**src/rtl/burst_driver.sv**
```systemverilog
// Burst initiator: clear pulse, len enable pulses with optional gaps, then timed wait for g_in; first x_out 2 cycles after start.
// Define BURST_DRIVER_PULSE_COUNT_EN to add the 'sent' pulse-count output; start is ignored while busy.
module burst_driver #(
   parameter int WIDTH   = 4,
   parameter int GAP     = 0,
   parameter int TIMEOUT = 8
) (
   input  logic             clk,
   input  logic             reset,
   input  logic             start,
   input  logic [WIDTH-1:0] len,
   output logic             s_out,
   output logic             x_out,
   input  logic             g_in,
   output logic             busy,
   output logic             done,
   output logic             err
`ifdef BURST_DRIVER_PULSE_COUNT_EN
   ,
   output logic [WIDTH-1:0] sent
`endif
);

   localparam int MAXC = (GAP > TIMEOUT) ? GAP : TIMEOUT;
   localparam int CW   = $clog2(MAXC + 1);
   localparam logic [CW-1:0] GAP_LAST = CW'((GAP == 0) ? 0 : GAP - 1);
   localparam logic [CW-1:0] TO_LAST  = CW'(TIMEOUT - 1);

   typedef enum logic [2:0] {
      S_IDLE, S_CLEAR, S_DRIVE, S_GAP, S_WAIT, S_DONE, S_ERR
   } state_t;

   state_t           state_q;
   logic [WIDTH-1:0] rem_q;
   logic [CW-1:0]    cnt_q;   // shared by GAP spacing and WAIT timeout
`ifdef BURST_DRIVER_PULSE_COUNT_EN
   logic [WIDTH-1:0] sent_q;
   assign sent = sent_q;
`endif

   always_ff @(posedge clk) begin
      if (reset) begin
         state_q <= S_IDLE;
         rem_q   <= '0;
         cnt_q   <= '0;
         s_out   <= 1'b0;
         x_out   <= 1'b0;
         busy    <= 1'b0;
         done    <= 1'b0;
         err     <= 1'b0;
`ifdef BURST_DRIVER_PULSE_COUNT_EN
         sent_q  <= '0;
`endif
      end else begin
         // Outputs are the registered decode of the state being entered.
         s_out <= 1'b0;
         x_out <= 1'b0;
         done  <= 1'b0;
         err   <= 1'b0;
         case (state_q)
            S_IDLE: begin
               if (start) begin
                  state_q <= S_CLEAR;
                  rem_q   <= len;
                  s_out   <= 1'b1;
                  busy    <= 1'b1;
`ifdef BURST_DRIVER_PULSE_COUNT_EN
                  sent_q  <= '0;
`endif
               end
            end
            S_CLEAR: begin
               cnt_q <= '0;
               if (rem_q != '0) begin
                  state_q <= S_DRIVE;
                  x_out   <= 1'b1;
               end else begin
                  state_q <= S_WAIT;
               end
            end
            S_DRIVE: begin
               rem_q <= rem_q - WIDTH'(1);
               cnt_q <= '0;
`ifdef BURST_DRIVER_PULSE_COUNT_EN
               sent_q <= sent_q + WIDTH'(1);
`endif
               if (g_in) begin
                  state_q <= S_ERR;
                  err     <= 1'b1;
               end else if (rem_q == WIDTH'(1)) begin
                  state_q <= S_WAIT;
               end else if (GAP > 0) begin
                  state_q <= S_GAP;
               end else begin
                  x_out <= 1'b1;
               end
            end
            S_GAP: begin
               if (g_in) begin
                  state_q <= S_ERR;
                  err     <= 1'b1;
               end else if (cnt_q == GAP_LAST) begin
                  state_q <= S_DRIVE;
                  x_out   <= 1'b1;
               end else begin
                  cnt_q <= cnt_q + CW'(1);
               end
            end
            S_WAIT: begin
               // g_in is checked first so it wins on the expiry cycle
               if (g_in) begin
                  state_q <= S_DONE;
                  done    <= 1'b1;
               end else if (cnt_q == TO_LAST) begin
                  state_q <= S_ERR;
                  err     <= 1'b1;
               end else begin
                  cnt_q <= cnt_q + CW'(1);
               end
            end
            S_DONE, S_ERR: begin
               state_q <= S_IDLE;
               busy    <= 1'b0;
            end
            default: begin
               state_q <= S_IDLE;
               busy    <= 1'b0;
            end
         endcase
      end
   end

endmodule

```
**config.mk**
```make
export PLATFORM = ihp-sg13g2
export DESIGN_NAME = burst_driver
export DESIGN_NICKNAME = d
export VERILOG_FILES = /design/src/rtl/burst_driver.sv
export SDC_FILE = /design/constraint.sdc
export NUM_CORES = 1
export LEC_CHECK = 0
export ABC_AREA = 1
export CORE_MARGIN = 20
export CORE_UTILIZATION = 30
export CTS_BUF_LIST = sg13g2_buf_4
export DETAILED_ROUTE_END_ITERATION = 7
export DONT_BUFFER_PORTS = 1
export PLACE_DENSITY = 0.43
export SYNTH_ARGS = -nofsm -noshare
export SYNTH_HDL_FRONTEND = slang
export SYNTH_SLANG_ARGS = --single-unit
```
**constraint.sdc**
```tcl
create_clock -name clk -period 1.08 [get_ports clk]
set_input_delay 0.216 -clock clk [delete_from_list [all_inputs] [get_ports clk]]
set_output_delay 0.216 -clock clk [all_outputs]
set_load 0.05 [all_outputs]
```
**ihp-sg13g2_excerpts/config.mk**
```make
# Some lines of ihp-sg13g2/config.mk
# The design's config.mk overrides what is set with ?=.
export DONT_USE_CELLS += \
sg13g2_lgcp_1 \
sg13g2_sighold \
sg13g2_slgcp_1 \
sg13g2_dfrbp_2
export MIN_ROUTING_LAYER    ?= Metal2
export MAX_ROUTING_LAYER    ?= Metal5
```
**ihp-sg13g2_excerpts/tech.lef**
```lef
# Some lines of ihp-sg13g2/lef/sg13g2_tech.lef
LAYER Metal1
  TYPE ROUTING ;
  DIRECTION HORIZONTAL ;
  PITCH 0.42 ;
  WIDTH 0.16 ;
END Metal1
LAYER Metal2
  TYPE ROUTING ;
  DIRECTION VERTICAL ;
  PITCH 0.48 ;
  WIDTH 0.20 ;
END Metal2
LAYER Metal3
  TYPE ROUTING ;
  DIRECTION HORIZONTAL ;
  PITCH 0.42 ;
  WIDTH 0.20 ;
END Metal3
LAYER Metal4
  TYPE ROUTING ;
  DIRECTION VERTICAL ;
  PITCH 0.48 ;
  WIDTH 0.20 ;
END Metal4
LAYER Metal5
  TYPE ROUTING ;
  DIRECTION HORIZONTAL ;
  PITCH 0.42 ;
  WIDTH 0.20 ;
END Metal5
# Some lines of ihp-sg13g2/lef/sg13g2_stdcell.lef
SITE CoreSite
  CLASS CORE ;
  SIZE 0.48 BY 3.78 ;
END CoreSite
```
**ihp-sg13g2_excerpts/setRC.tcl**
```tcl
# Some lines of ihp-sg13g2/setRC.tcl
# kohm/um and pF/um, for estimates until the routed wires are extracted.
set_layer_rc -layer Metal2 -resistance 2.53519E-03 -capacitance 1.69121E-04
set_layer_rc -layer Metal3 -resistance 1.54329E-03 -capacitance 1.82832E-04
set_layer_rc -layer Metal4 -resistance 6.31424E-04 -capacitance 1.66454E-04
set_layer_rc -layer Metal5 -resistance 6.84051E-04 -capacitance 8.57431E-05
set_wire_rc -signal -resistance 2.07259E-03 -capacitance 1.73072E-04
set_wire_rc -clock -resistance 2.48603E-03 -capacitance 1.44812E-04
```
**ihp-sg13g2_excerpts/cells.lib**
```liberty
/* An excerpt, not the whole library; the values are those that the flow read. Cells: for some kinds
   of gate, the type with the most total area after synthesis of the first run. Some cells of the
   worst setup path after synthesis of the first run are included. Delay tables are given for some
   arcs of that path. Everything else is left out. */
/* ihp-sg13g2/lib/sg13g2_stdcell_typ_1p20V_25C.lib */
library (sg13g2_stdcell_typ_1p20V_25C) {
  delay_model : table_lookup;
  capacitive_load_unit (1,pf);
  leakage_power_unit : "1pW";
  time_unit : "1ns";
  voltage_unit : "1V";
  input_threshold_pct_fall : 50;
  input_threshold_pct_rise : 50;
  nom_temperature : 25;
  nom_voltage : 1.2;
  output_threshold_pct_fall : 50;
  output_threshold_pct_rise : 50;
  slew_lower_threshold_pct_fall : 20;
  slew_lower_threshold_pct_rise : 20;
  slew_upper_threshold_pct_fall : 80;
  slew_upper_threshold_pct_rise : 80;
  operating_conditions (sg13g2_stdcell_typ_1p20V_25C) {
    process : 1;
    temperature : 25;
    voltage : 1.2;
  }
  lu_table_template (TIMING_DELAY_7x7ds1) {
    variable_1 : input_net_transition;
    variable_2 : total_output_net_capacitance;
  }
  cell (sg13g2_a21oi_1) {
    area : 9.072;
    cell_leakage_power : 114.477;
    pin (Y) {
      direction : "output";
      function : "!((A1*A2)+B1)";
      max_capacitance : 0.3;
    }
    pin (A1) {
      direction : "input";
      capacitance : 0.00301392;
    }
    pin (A2) {
      direction : "input";
      capacitance : 0.00304949;
    }
    pin (B1) {
      direction : "input";
      capacitance : 0.00287829;
    }
  }
  cell (sg13g2_buf_16) {
    area : 45.36;
    pin (X) {
      direction : "output";
      function : "A";
      max_capacitance : 4.8;
      timing () {
        related_pin : "A";
        timing_sense : positive_unate;
        timing_type : combinational;
        cell_rise (TIMING_DELAY_7x7ds1) {
          index_1 ("0.0186, 0.0966, 0.174, 0.3294, 0.6408, 1.263, 2.5074");
          index_2 ("0.001, 0.3744, 0.624, 1.0368, 1.728, 2.88, 4.8");
          values ( \
            "0.0559696, 0.129942, 0.174003, 0.246122, 0.366899, 0.567565, 0.901839", \
            "0.09361, 0.168776, 0.212744, 0.284899, 0.405533, 0.606663, 0.940961", \
            "0.118026, 0.195208, 0.238981, 0.311206, 0.431669, 0.632459, 0.966917", \
            "0.153532, 0.234971, 0.278392, 0.350112, 0.470125, 0.670778, 1.00496", \
            "0.20233, 0.294003, 0.336776, 0.408536, 0.527923, 0.72739, 1.06152", \
            "0.267844, 0.375442, 0.419163, 0.490642, 0.60992, 0.808407, 1.14129", \
            "0.357741, 0.487835, 0.534002, 0.609052, 0.728364, 0.926306, 1.25873" \
          );
        }
      }
    }
    pin (A) {
      direction : "input";
      capacitance : 0.0170499;
    }
  }
  cell (sg13g2_dfrbpq_1) {
    area : 48.9888;
    cell_leakage_power : 510.516;
    pin (Q) {
      direction : "output";
      function : "IQ";
      max_capacitance : 0.3;
      timing () {
        related_pin : "CLK";
        timing_sense : non_unate;
        timing_type : rising_edge;
        cell_rise (TIMING_DELAY_7x7ds1) {
          index_1 ("0.0186, 0.0966, 0.174, 0.3294, 0.6408, 1.263, 2.5074");
          index_2 ("0.001, 0.0234, 0.039, 0.0648, 0.108, 0.18, 0.3");
          values ( \
            "0.156312, 0.221556, 0.264872, 0.336742, 0.456284, 0.655461, 0.98727", \
            "0.193883, 0.259702, 0.303134, 0.374646, 0.494267, 0.693571, 1.02603", \
            "0.219552, 0.28525, 0.328671, 0.400172, 0.519756, 0.718981, 1.05283", \
            "0.258003, 0.323679, 0.367198, 0.438686, 0.558207, 0.75734, 1.0894", \
            "0.313349, 0.378983, 0.422406, 0.494019, 0.613563, 0.812697, 1.14462", \
            "0.389671, 0.455303, 0.498808, 0.570266, 0.689911, 0.889149, 1.22102", \
            "0.492522, 0.55849, 0.601935, 0.673454, 0.793027, 0.992345, 1.32417" \
          );
        }
      }
    }
    pin (CLK) {
      direction : "input";
      capacitance : 0.00276968;
    }
    pin (D) {
      direction : "input";
      capacitance : 0.00141962;
    }
    pin (RESET_B) {
      direction : "input";
      capacitance : 0.00508666;
    }
    ff (IQ,IQN) {
      clear : "RESET_B'";
      clocked_on : "CLK";
      next_state : "D";
    }
  }
  cell (sg13g2_nand2_1) {
    area : 7.2576;
    cell_leakage_power : 81.2456;
    pin (Y) {
      direction : "output";
      function : "!(A*B)";
      max_capacitance : 0.3;
    }
    pin (A) {
      direction : "input";
      capacitance : 0.00288593;
    }
    pin (B) {
      direction : "input";
      capacitance : 0.00297812;
    }
  }
  cell (sg13g2_nand3_1) {
    area : 9.072;
    pin (Y) {
      direction : "output";
      function : "!(A*B*C)";
      max_capacitance : 0.3;
      timing () {
        related_pin : "C";
        timing_sense : negative_unate;
        timing_type : combinational;
        cell_fall (TIMING_DELAY_7x7ds1) {
          index_1 ("0.0186, 0.0966, 0.174, 0.3294, 0.6408, 1.263, 2.5074");
          index_2 ("0.001, 0.0234, 0.039, 0.0648, 0.108, 0.18, 0.3");
          values ( \
            "0.0571511, 0.192513, 0.285443, 0.439264, 0.696317, 1.12471, 1.839", \
            "0.0828929, 0.223763, 0.317191, 0.471129, 0.728545, 1.15743, 1.87152", \
            "0.099889, 0.250183, 0.344842, 0.499122, 0.756678, 1.18554, 1.8998", \
            "0.123249, 0.295429, 0.395541, 0.55316, 0.811579, 1.24064, 1.95658", \
            "0.153729, 0.37037, 0.482429, 0.65214, 0.919915, 1.35218, 2.06685", \
            "0.191117, 0.4857, 0.621321, 0.817591, 1.11162, 1.56554, 2.29138", \
            "0.248953, 0.650458, 0.832689, 1.07665, 1.42319, 1.93123, 2.70611" \
          );
        }
      }
    }
    pin (A) {
      direction : "input";
      capacitance : 0.00287977;
    }
    pin (B) {
      direction : "input";
      capacitance : 0.00300949;
    }
    pin (C) {
      direction : "input";
      capacitance : 0.00297917;
    }
  }
  cell (sg13g2_nor2_1) {
    area : 7.2576;
    cell_leakage_power : 82.9235;
    pin (Y) {
      direction : "output";
      function : "!(A+B)";
      max_capacitance : 0.3;
    }
    pin (A) {
      direction : "input";
      capacitance : 0.00304068;
    }
    pin (B) {
      direction : "input";
      capacitance : 0.00291906;
    }
  }
}
```
**Cells and area after synthesis of the first run, for the excerpt's cell types**

Cells by type:

| library cell | number | area (µm²) |
|---|---|---|
| dfrbpq_1 | 16 | 783.8 |
| nand2_1 | 22 | 159.7 |
| a21oi_1 | 16 | 145.2 |
| nor2_1 | 20 | 145.2 |
| nand3_1 | 11 | 99.8 |
| buf_16 | 1 | 45.4 |
| types not in the excerpt (14) | 63 | 591.5 |
| all cells | 149 | 1970.4 |

**Worst setup path after synthesis of the first run, arc by arc**

Ideal clock, no wire load.

- Kind: reg2reg
- Clock arrival at the launching flip-flop: 0.0000 ns

Arc by arc:

| library cell | pins | edge in and out | input slew (ns) | load capacitance (pF) | cell delay (ns) |
|---|---|---|---|---|---|
| dfrbpq_1 | CLK->Q | rise->rise | 0.0000 | 0.0173 | 0.1948 |
| buf_16 | A->X | rise->rise | 0.0798 | 0.0370 | 0.0928 |
| nand3_1 | C->Y | rise->fall | 0.0260 | 0.0141 | 0.1392 |
| nor2_2 | B->Y | fall->rise | 0.1434 | 0.0089 | 0.0906 |
| nor2b_1 | A->Y | rise->fall | 0.0752 | 0.0055 | 0.0512 |
| nor2_2 | B->Y | fall->rise | 0.0351 | 0.0087 | 0.0599 |
| nor2_2 | B->Y | rise->fall | 0.0564 | 0.0114 | 0.0464 |
| nand2_1 | A->Y | fall->rise | 0.0332 | 0.0029 | 0.0325 |
| nand2_1 | A->Y | rise->fall | 0.0331 | 0.0055 | 0.0538 |
| nor2_2 | B->Y | fall->rise | 0.0479 | 0.0014 | 0.0401 |

- Arrival time: 0.8013 ns
- Data required time: 0.9611 ns
- Slack: 0.1598 ns

==> impl_metrics.tcl, run 1 <==
set metrics [dict create \
    crit_type "reg -> reg" \
    startpoint_type "register" \
    htree_levels 2 \
    layout.nets 195 \
    synthCells 149 \
    die_x_microns 121 \
    power_frac_seq_pct 47.1 \
    power_frac_clock_pct 12.2 \
    final_layout_size_suffix_gt1_share_pct 18.9 \
    fp-row-count 20 \
    yosysWarnings 1 \
    crit_arrival_ps 1050 \
    placed_area_sq_um 2090 \
    max_cap_viol_count 0 \
    slew_headroom_pct 90.3 \
    drcViolationCount 0 \
    multiInputGateArea_sq_um 1050 \
    critPathCaptureType "register" \
    design_area_sq_um 2250 \
    syn-cell-area_sq_um 1970 \
    die_area_sq_um 14700 \
    grt_max_degree 9 \
    swShare_pct 36.5 \
    grt_usage_pct 3.75 \
    antenna_cells 0 \
    yosys-top-cells-count "nand2_1, nor2_1, a21oi_1, dfrbpq_1, nand3_1" \
    first_global_vias 986 \
    ys_seq_area_share_pct 39.8 \
    wire_per_inst_microns 19.4 \
    max-clock-path-buffers 2 \
    worstPathCellList "inv_8 -> nand3_1 -> nor2_2 -> nor2b_1 -> nor2_2 -> nor2_2 -> nand2_1 -> nand2_1 -> nor2_2" \
    layout_min_cycle_time_ps 982 \
    insertion_delay_ps 190 \
    cts_sinks 16 \
    nFillCells 430 \
    preCtsSetupSlack_ps 32.5 \
    finalSetupViolCount 0 \
    cts_inserted_buffers 5 \
    yosys.area.top_type_share_pct 39.8 \
    crit_fanout 7 \
    setup_slack_ps 97.8 \
    p_comb_share_pct 40.7 \
    ir_drop_mv 4.40 \
    initial_utilization_pct 32.3 \
    crit_slowest_cell "dfrbpq_2" \
    internal-power_w 0.00164 \
    syn2layout_area_growth_pct 14.2 \
    worstPathRequired_ps 1150 \
    core_area_sq_um 6100 \
    clkTransAtPathRegs_ps 40 \
    dr.pass1.iters 4 \
    postCtsHoldBufs 0 \
    finClkSkew_ps 10.6 \
    hp-class "in -> reg" \
    grt_pass1_wl_mm 5.90 \
    cpMostUsedCell "nor2_2" \
    initialDrtViolationCount 37 \
    ant_nets 0 \
    taps 0 \
    antenna_found_initial 0 \
    worst_pin_slew_ps 242 \
    timing.final.max_slew_violations 0 \
    dp_hpwl_mm 2.84 \
    yosysTopAreaCell "dfrbpq_1" \
    crit_family "simple AND/OR/NAND/NOR gates" \
    die_y_microns 121 \
    clockRootBuffer "buf_4" \
    gp_congestion 0.453 \
    synth_area_leaders "dfrbpq_1, nand2_1, a21oi_1" \
    max_freq_mhz 1020 \
    num_vias 982 \
    synth_seq_cells 16 \
    powerDensity_nw_per_um2 1150 \
    status "complete, no violations" \
    layout.area.seq_sq_um 795 \
    grt_setup_unrepaired "no" \
    overflow 0 \
    slowest_delay_ps 230 \
    hold_ws_ps 82.9 \
    p_sw_w 0.000941 \
    io_buffers 0 \
    synth.distinct_cells 20 \
    wl_mm 3.58 \
    via_per_inst 5.31 \
    leakagePower_nw 243 \
    final_util_pct 36.9 \
    cts_tree "done" \
    drv_fanout 0 \
    io_pins 13 \
    hold_viol 0 \
    period_share_pct 90.9 \
    synth_most_common_cell "nand2_1" \
    syn_avg_cell_area_sq_um 13.2 \
    path_buf_inv 1 \
    synth-main-ff-cell "dfrbpq_1" \
]
[worst register-to-register path, stage by stage, from the launching register on]
cell	delay, ps
dfrbpq_2	230
inv_8	40
nand3_1	160
nor2_2	110
nor2b_1	50
nor2_2	70
nor2_2	60
nand2_1	40
nand2_1	60
nor2_2	50
[sequential cells by signal, summed over array words and instances (netlist names)]
signal and count:
busy 1, cnt_q 4, err 1, state_q 3, rem_q 4, s_out 1, done 1, x_out 1
[routing by layer]
layer / wire length, microns / share of wire (%) / track usage [%]
Metal5: 0 / 0 / 0
Metal3: 1550 / 43 / 5.58
Metal4: 72 / 2.0 / 0
Metal2: 1960 / 55 / 9.95
[kinds of logic after synthesis]
logic type	synth area share, %
AOI/OAI and AO/OA	12.0
other	0.368
buffers and inverters	7.09
and+or+nand+nor	39.3
xor gates and xnor gates	1.47
DFF	39.8
[per-stage QoR]
stage | instances | power [W] | TNS (ps)
2_1_floorplan | 164 | 0.00205 | 0
3_3_place_gp | 170 | 0.00223 | -3.41
3_5_place_dp | 170 | 0.00223 | 0
4_1_cts | 175 | 0.00255 | 0
5_1_grt | 185 | 0.00280 | 0
6_report | 185 | 0.00258 | 0
[worst paths after layout]
check	start	end	slack, ps	cells past startpoint
worst max-delay path	state_q[2]	cnt_q[1]	100	9
worst min-delay path	reset	rem_q[3]	80	1
worst max register to register	state_q[2]	cnt_q[1]	100	9
worst min register to register	rem_q[2]	rem_q[2]	320	2
[power by group through the flow]
stage	clock network [W]	logic [W]	registers [W]
2_1_floorplan	0	0.000868	0.00118
3_3_place_gp	0	0.00102	0.00121
3_5_place_dp	0	0.00102	0.00121
4_1_cts	0.000326	0.00102	0.00120
5_1_grt	0.000353	0.00121	0.00123
6_report	0.000314	0.00105	0.00121
[placed cells by master, fill, tap and decap left out, drive strengths merged]
cell type,n
nand3b,1
xnor2,2
tiehi,16
nand4,2
nand3,11
nor2,30
nand2,28
dfrbpq,16
inv,14
buf,22
nor2b,7
nor3,5
a21oi,16
nand2b,5
o21ai,10
[layout make-up]
type                    instances  area share, %
flip-flops and latches         16           35.3
repair buffers                 17           5.56
inverters                      14           4.19
clock buffers                   5           3.23
tie cells                      16           5.16
multi-input cells             117           46.5
[timing repair]
action | 4_1_cts | 5_1_grt
setup buffers | 0 | 10
setup endpoints to repair | 0 | 7
resized for setup | 0 | 8
Power figures use the tool's default switching activity.
==> run 2, diff against run 1 <==
- CORE_UTILIZATION: 30 -> 40
- PLACE_DENSITY: 0.43 -> 0.54
==> impl_metrics.tcl, run 2 (synthesized netlist as in run 1, its figures left out) <==
set metrics [dict create \
    clockRootBuffer "buf_4" \
    final_layout_size_suffix_gt1_share_pct 16.9 \
    fp-row-count 17 \
    timing.final.max_slew_violations 0 \
    worst_pin_slew_ps 247 \
    io_buffers 0 \
    placed_area_sq_um 2080 \
    max_cap_viol_count 0 \
    final_cell_mix "nand2_1, nor2_1, a21oi_1, tiehi, dfrbpq_1" \
    dr.pass1.iters 4 \
    postCtsHoldBufs 0 \
    ir_drop_mv 5.83 \
    hp-class "in -> reg" \
    wire_per_inst_microns 19.8 \
    die_y_microns 110 \
    first_global_vias 1039 \
    cts_tree "done" \
    layout_commonest_cell "nand2_1" \
    cpMostUsedCell "nor2_2" \
    hold_ws_ps 76.7 \
    critPathCaptureType "register" \
    design_area_sq_um 2180 \
    status "complete, no violations" \
    crit_arrival_ps 1060 \
    taps 0 \
    hold_viol 0 \
    die_area_sq_um 12100 \
    cts_sinks 16 \
    worstPathCellList "inv_8 -> nand3_1 -> nor2_2 -> inv_1 -> nand2_2 -> nor2_2 -> nand2_1 -> nand2_1 -> nor2_2" \
    wl_mm 3.51 \
    htree_levels 2 \
    finalSetupViolCount 0 \
    max_freq_mhz 1010 \
    io_pins 13 \
    cts_inserted_buffers 5 \
    whs_path_depth 1 \
    core_area_sq_um 4470 \
    timing.rr.end "cnt_q[1]" \
    rrSetupSlack_ps 90 \
    setup_tns_ps 0 \
    startpoint_type "register" \
    antenna_found_initial 0 \
    die_x_microns 110 \
    insertion_delay_ps 190 \
    nFillCells 296 \
    slowest_delay_ps 240 \
    finClkSkew_ps 6.42 \
    max-clock-path-buffers 2 \
    grt_max_degree 9 \
    crit_start "state_q[2]" \
    grt_setup_unrepaired "no" \
    path_buf_inv 2 \
    gp_congestion 0.462 \
    initial_utilization_pct 44.1 \
    crit_family "simple AND/OR/NAND/NOR gates" \
    num_vias 988 \
    via_per_inst 5.58 \
    crit_type "reg -> reg" \
    powerDensity_nw_per_um2 1170 \
    crit_fanout 7 \
    leakagePower_nw 147 \
    drcViolationCount 0 \
    dp_hpwl_mm 2.79 \
    period_share_pct 91.6 \
    grt_pass1_wl_mm 6.03 \
    r2r-start "state_q[2]" \
    power_w 0.00254 \
    reg.largest.list "cnt_q (4), rem_q (4), state_q (3)" \
    layout_min_cycle_time_ps 989 \
    initialDrtViolationCount 52 \
    antenna_cells 0 \
    crit_slowest_cell "dfrbpq_2" \
    slew_headroom_pct 90.1 \
    worstHoldEndpoint "rem_q[2]" \
    drv_fanout 0 \
    grt_usage_pct 4.44 \
    syn2layout_area_growth_pct 10.7 \
    hold_start "reset" \
    worstPathRequired_ps 1150 \
    final_util_pct 48.8 \
    clkTransAtPathRegs_ps 40 \
    layout.nets 187 \
    overflow 0 \
    ant_nets 0 \
    r2r_cells 9 \
]
[run 2: worst max-delay path by stage]
stage,depth (start not counted),slack (ps),to
2_1_floorplan,9,160,cnt_q[1]
3_3_place_gp,8,70,cnt_q[1]
3_5_place_dp,8,40,cnt_q[1]
4_1_cts,8,30,cnt_q[1]
5_1_grt,9,10,cnt_q[1]
6_report,9,90,cnt_q[1]
[run 2: routing by layer]
metal   track usage (%)  vias up  wire length [microns]
Metal5                0        -                      0
Metal4                0        0                     46
Metal3             7.30       16                   1560
Metal2             10.9      434                   1900
Metal1                -      538                      -
[run 2: metrics by stage]
stage | std cells | setup slack, ps
finish | 177 | 91.0
global route | 177 | 9.57
CTS | 175 | 27.5
detailed placement | 170 | 44.6
global placement | 170 | 74.8
floorplan | 164 | 160
[run 2: where the power goes]
| part | internal [W] | switching (W) |
|---|---|---|
| Clock | 0.000169 | 0.000137 |
| Sequential | 0.00105 | 0.000173 |
| Combinational | 0.000396 | 0.000622 |
| Total | 0.00161 | 0.000932 |
[run 2: layout make-up]
| type | instances | area [sq um] | share of cell area (%) |
|---|---|---|---|
| flip-flops and latches | 16 | 789 | 36.2 |
| tie cells | 16 | 116 | 5.32 |
| clock buffers | 5 | 72.6 | 3.33 |
| inverters | 14 | 94.3 | 4.33 |
| repair buffers | 9 | 65.3 | 3.00 |
| multi-input cells | 117 | 1040 | 47.8 |
[run 2: what timing repair did]
item	4_1_cts	5_1_grt
setup buffers	0	2
endpoints found under the hold margin	0	0
setup endpoints to repair	0	6
gates resized for setup	0	4
==> run 3, diff against run 2 <==
- clock period: 1.08 -> 1 ns (I/O delays scaled with it)
==> impl_metrics.tcl, run 3 (synthesized netlist as in run 1, its figures left out) <==
set metrics [dict create \
    layout_min_cycle_time_ps 980 \
    path_buf_inv 1 \
    rrSetupSlack_ps 20 \
    layout_commonest_cell "buf_1" \
    design_area_sq_um 2360 \
    cts_sinks 16 \
    die_x_microns 110 \
    crit_arrival_ps 1050 \
    fp-row-count 17 \
    hp-class "in -> reg" \
    whs_path_depth 1 \
    io_pins 13 \
    ir_drop_mv 8.66 \
    first_global_vias 1036 \
    dp_hpwl_mm 2.88 \
    core_area_sq_um 4470 \
    syn2layout_area_growth_pct 19.8 \
    layout.nets 206 \
    finalSetupViolCount 0 \
    worstPathRequired_ps 1070 \
    insertion_delay_ps 190 \
    powerDensity_nw_per_um2 1250 \
    initialDrtViolationCount 71 \
    grt_pass1_wl_mm 5.81 \
    setup_slack_ps 20.0 \
    worstPathCellList "nand3_1 -> nor2_2 -> inv_1 -> nand2_2 -> nor2_2 -> nand2_1 -> nand2_1 -> nor2_2" \
    cts_inserted_buffers 5 \
    worst_pin_slew_ps 237 \
    cts_tree "done" \
    max_cap_viol_count 0 \
    finClkSkew_ps 4.92 \
    hold_ws_ps 65.7 \
    num_vias 1042 \
    clockRootBuffer "buf_4" \
    drcViolationCount 0 \
    ant_nets 0 \
    placed_area_sq_um 2160 \
    overflow 0 \
    postCtsHoldBufs 0 \
    hold_start "reset" \
    dr.pass1.iters 4 \
    via_per_inst 5.32 \
    timing.rr.end "cnt_q[0]" \
    r2r-start "state_q[0]" \
    critPathCaptureType "register" \
    status "complete, no violations" \
    startpoint_type "register" \
    wl_mm 3.76 \
    taps 0 \
    grt_setup_unrepaired "yes" \
    io_buffers 0 \
    max_freq_mhz 1020 \
    final_cell_mix "buf_1, nand2_1, nor2_2, a21oi_1, tiehi" \
    final_layout_size_suffix_gt1_share_pct 20.9 \
    r2r_cells 8 \
    clkTransAtPathRegs_ps 40 \
    reg.largest.list "cnt_q (4), rem_q (4), state_q (3)" \
    die_y_microns 110 \
    htree_levels 2 \
    dpl.cell_count 180 \
    stdcell_count 196 \
    wire_per_inst_microns 19.2 \
    worstHoldEndpoint "rem_q[2]" \
    period_share_pct 98.0 \
    drv_fanout 0 \
    antenna_cells 0 \
    slowest_delay_ps 240 \
    gp_congestion 0.463 \
    antenna_found_initial 0 \
    leakagePower_nw 139 \
    crit_slowest_cell "dfrbpq_1" \
    preCtsSetupSlack_ps -30.4 \
    max-clock-path-buffers 2 \
    timing.final.max_slew_violations 0 \
    hold_viol 0 \
    initial_utilization_pct 44.1 \
    crit_family "simple AND/OR/NAND/NOR gates" \
    crit_fanout 6 \
    crit_type "reg -> reg" \
    die_area_sq_um 12100 \
    slew_headroom_pct 90.5 \
    cpMostUsedCell "nor2_2" \
    grt_max_degree 9 \
    grt_usage_pct 4.30 \
]
[run 3: where the power goes]
part	total (W)	internal, W	switching (W)
logic	0.00130	0.000534	0.000764
registers	0.00130	0.00113	0.000174
clock network	0.000339	0.000183	0.000155
[run 3: timing repair]
item                                    CTS  global route
gates resized for setup                   3            12
endpoints found under the setup margin    6            11
pin swaps                                 0             9
setup buffers                             0            11
[run 3: final cells by class]
cell class | instances | area [sq um]
Fill cell | 282 | 2110
Multi-Input combinational cell | 117 | 1080
Sequential cell | 16 | 791
Timing Repair Buffer | 28 | 207
Tie cell | 16 | 116
Inverter | 14 | 98.0
Clock buffer | 5 | 72.6
[run 3: how the worst max path moves through the flow]
stage	to	startpoint	depth (start not counted)
after detailed placement	cnt_q[1]	state_q[2]	8
after global placement	cnt_q[1]	state_q[2]	8
after floorplan	cnt_q[1]	state_q[1]	9
final	cnt_q[0]	state_q[0]	8
after global routing	cnt_q[2]	state_q[2]	7
after CTS	cnt_q[1]	state_q[2]	8
[run 3: metal layers]
layer | global-route usage (%) | vias to the layer above | wire length [microns]
Metal3 | 7.15 | 12 | 1650
Metal4 | 0 | 0 | 29
Metal2 | 10.4 | 453 | 2080
Metal5 | 0 | - | 0
Metal1 | - | 577 | -
[run 3: through the flow]
step | setup TNS [ps] | power (W) | utilization (%)
after floorplan | 0 | 0.00221 | -
after global placement | -24.7 | 0.00245 | 48.3
after detailed placement | -30.4 | 0.00246 | 48.3
after CTS | 0 | 0.00281 | 50.1
after global routing | -301 | 0.00314 | 52.8
final | 0 | 0.00294 | 52.8
[run 3: worst register-to-register path, stage delays in order (launching register included)]
cell      delay, ps
dfrbpq_1        240
nand3_1         200
nor2_2          120
inv_1            50
nand2_2          50
nor2_2           50
nand2_1          40
nand2_1          60
nor2_2           50
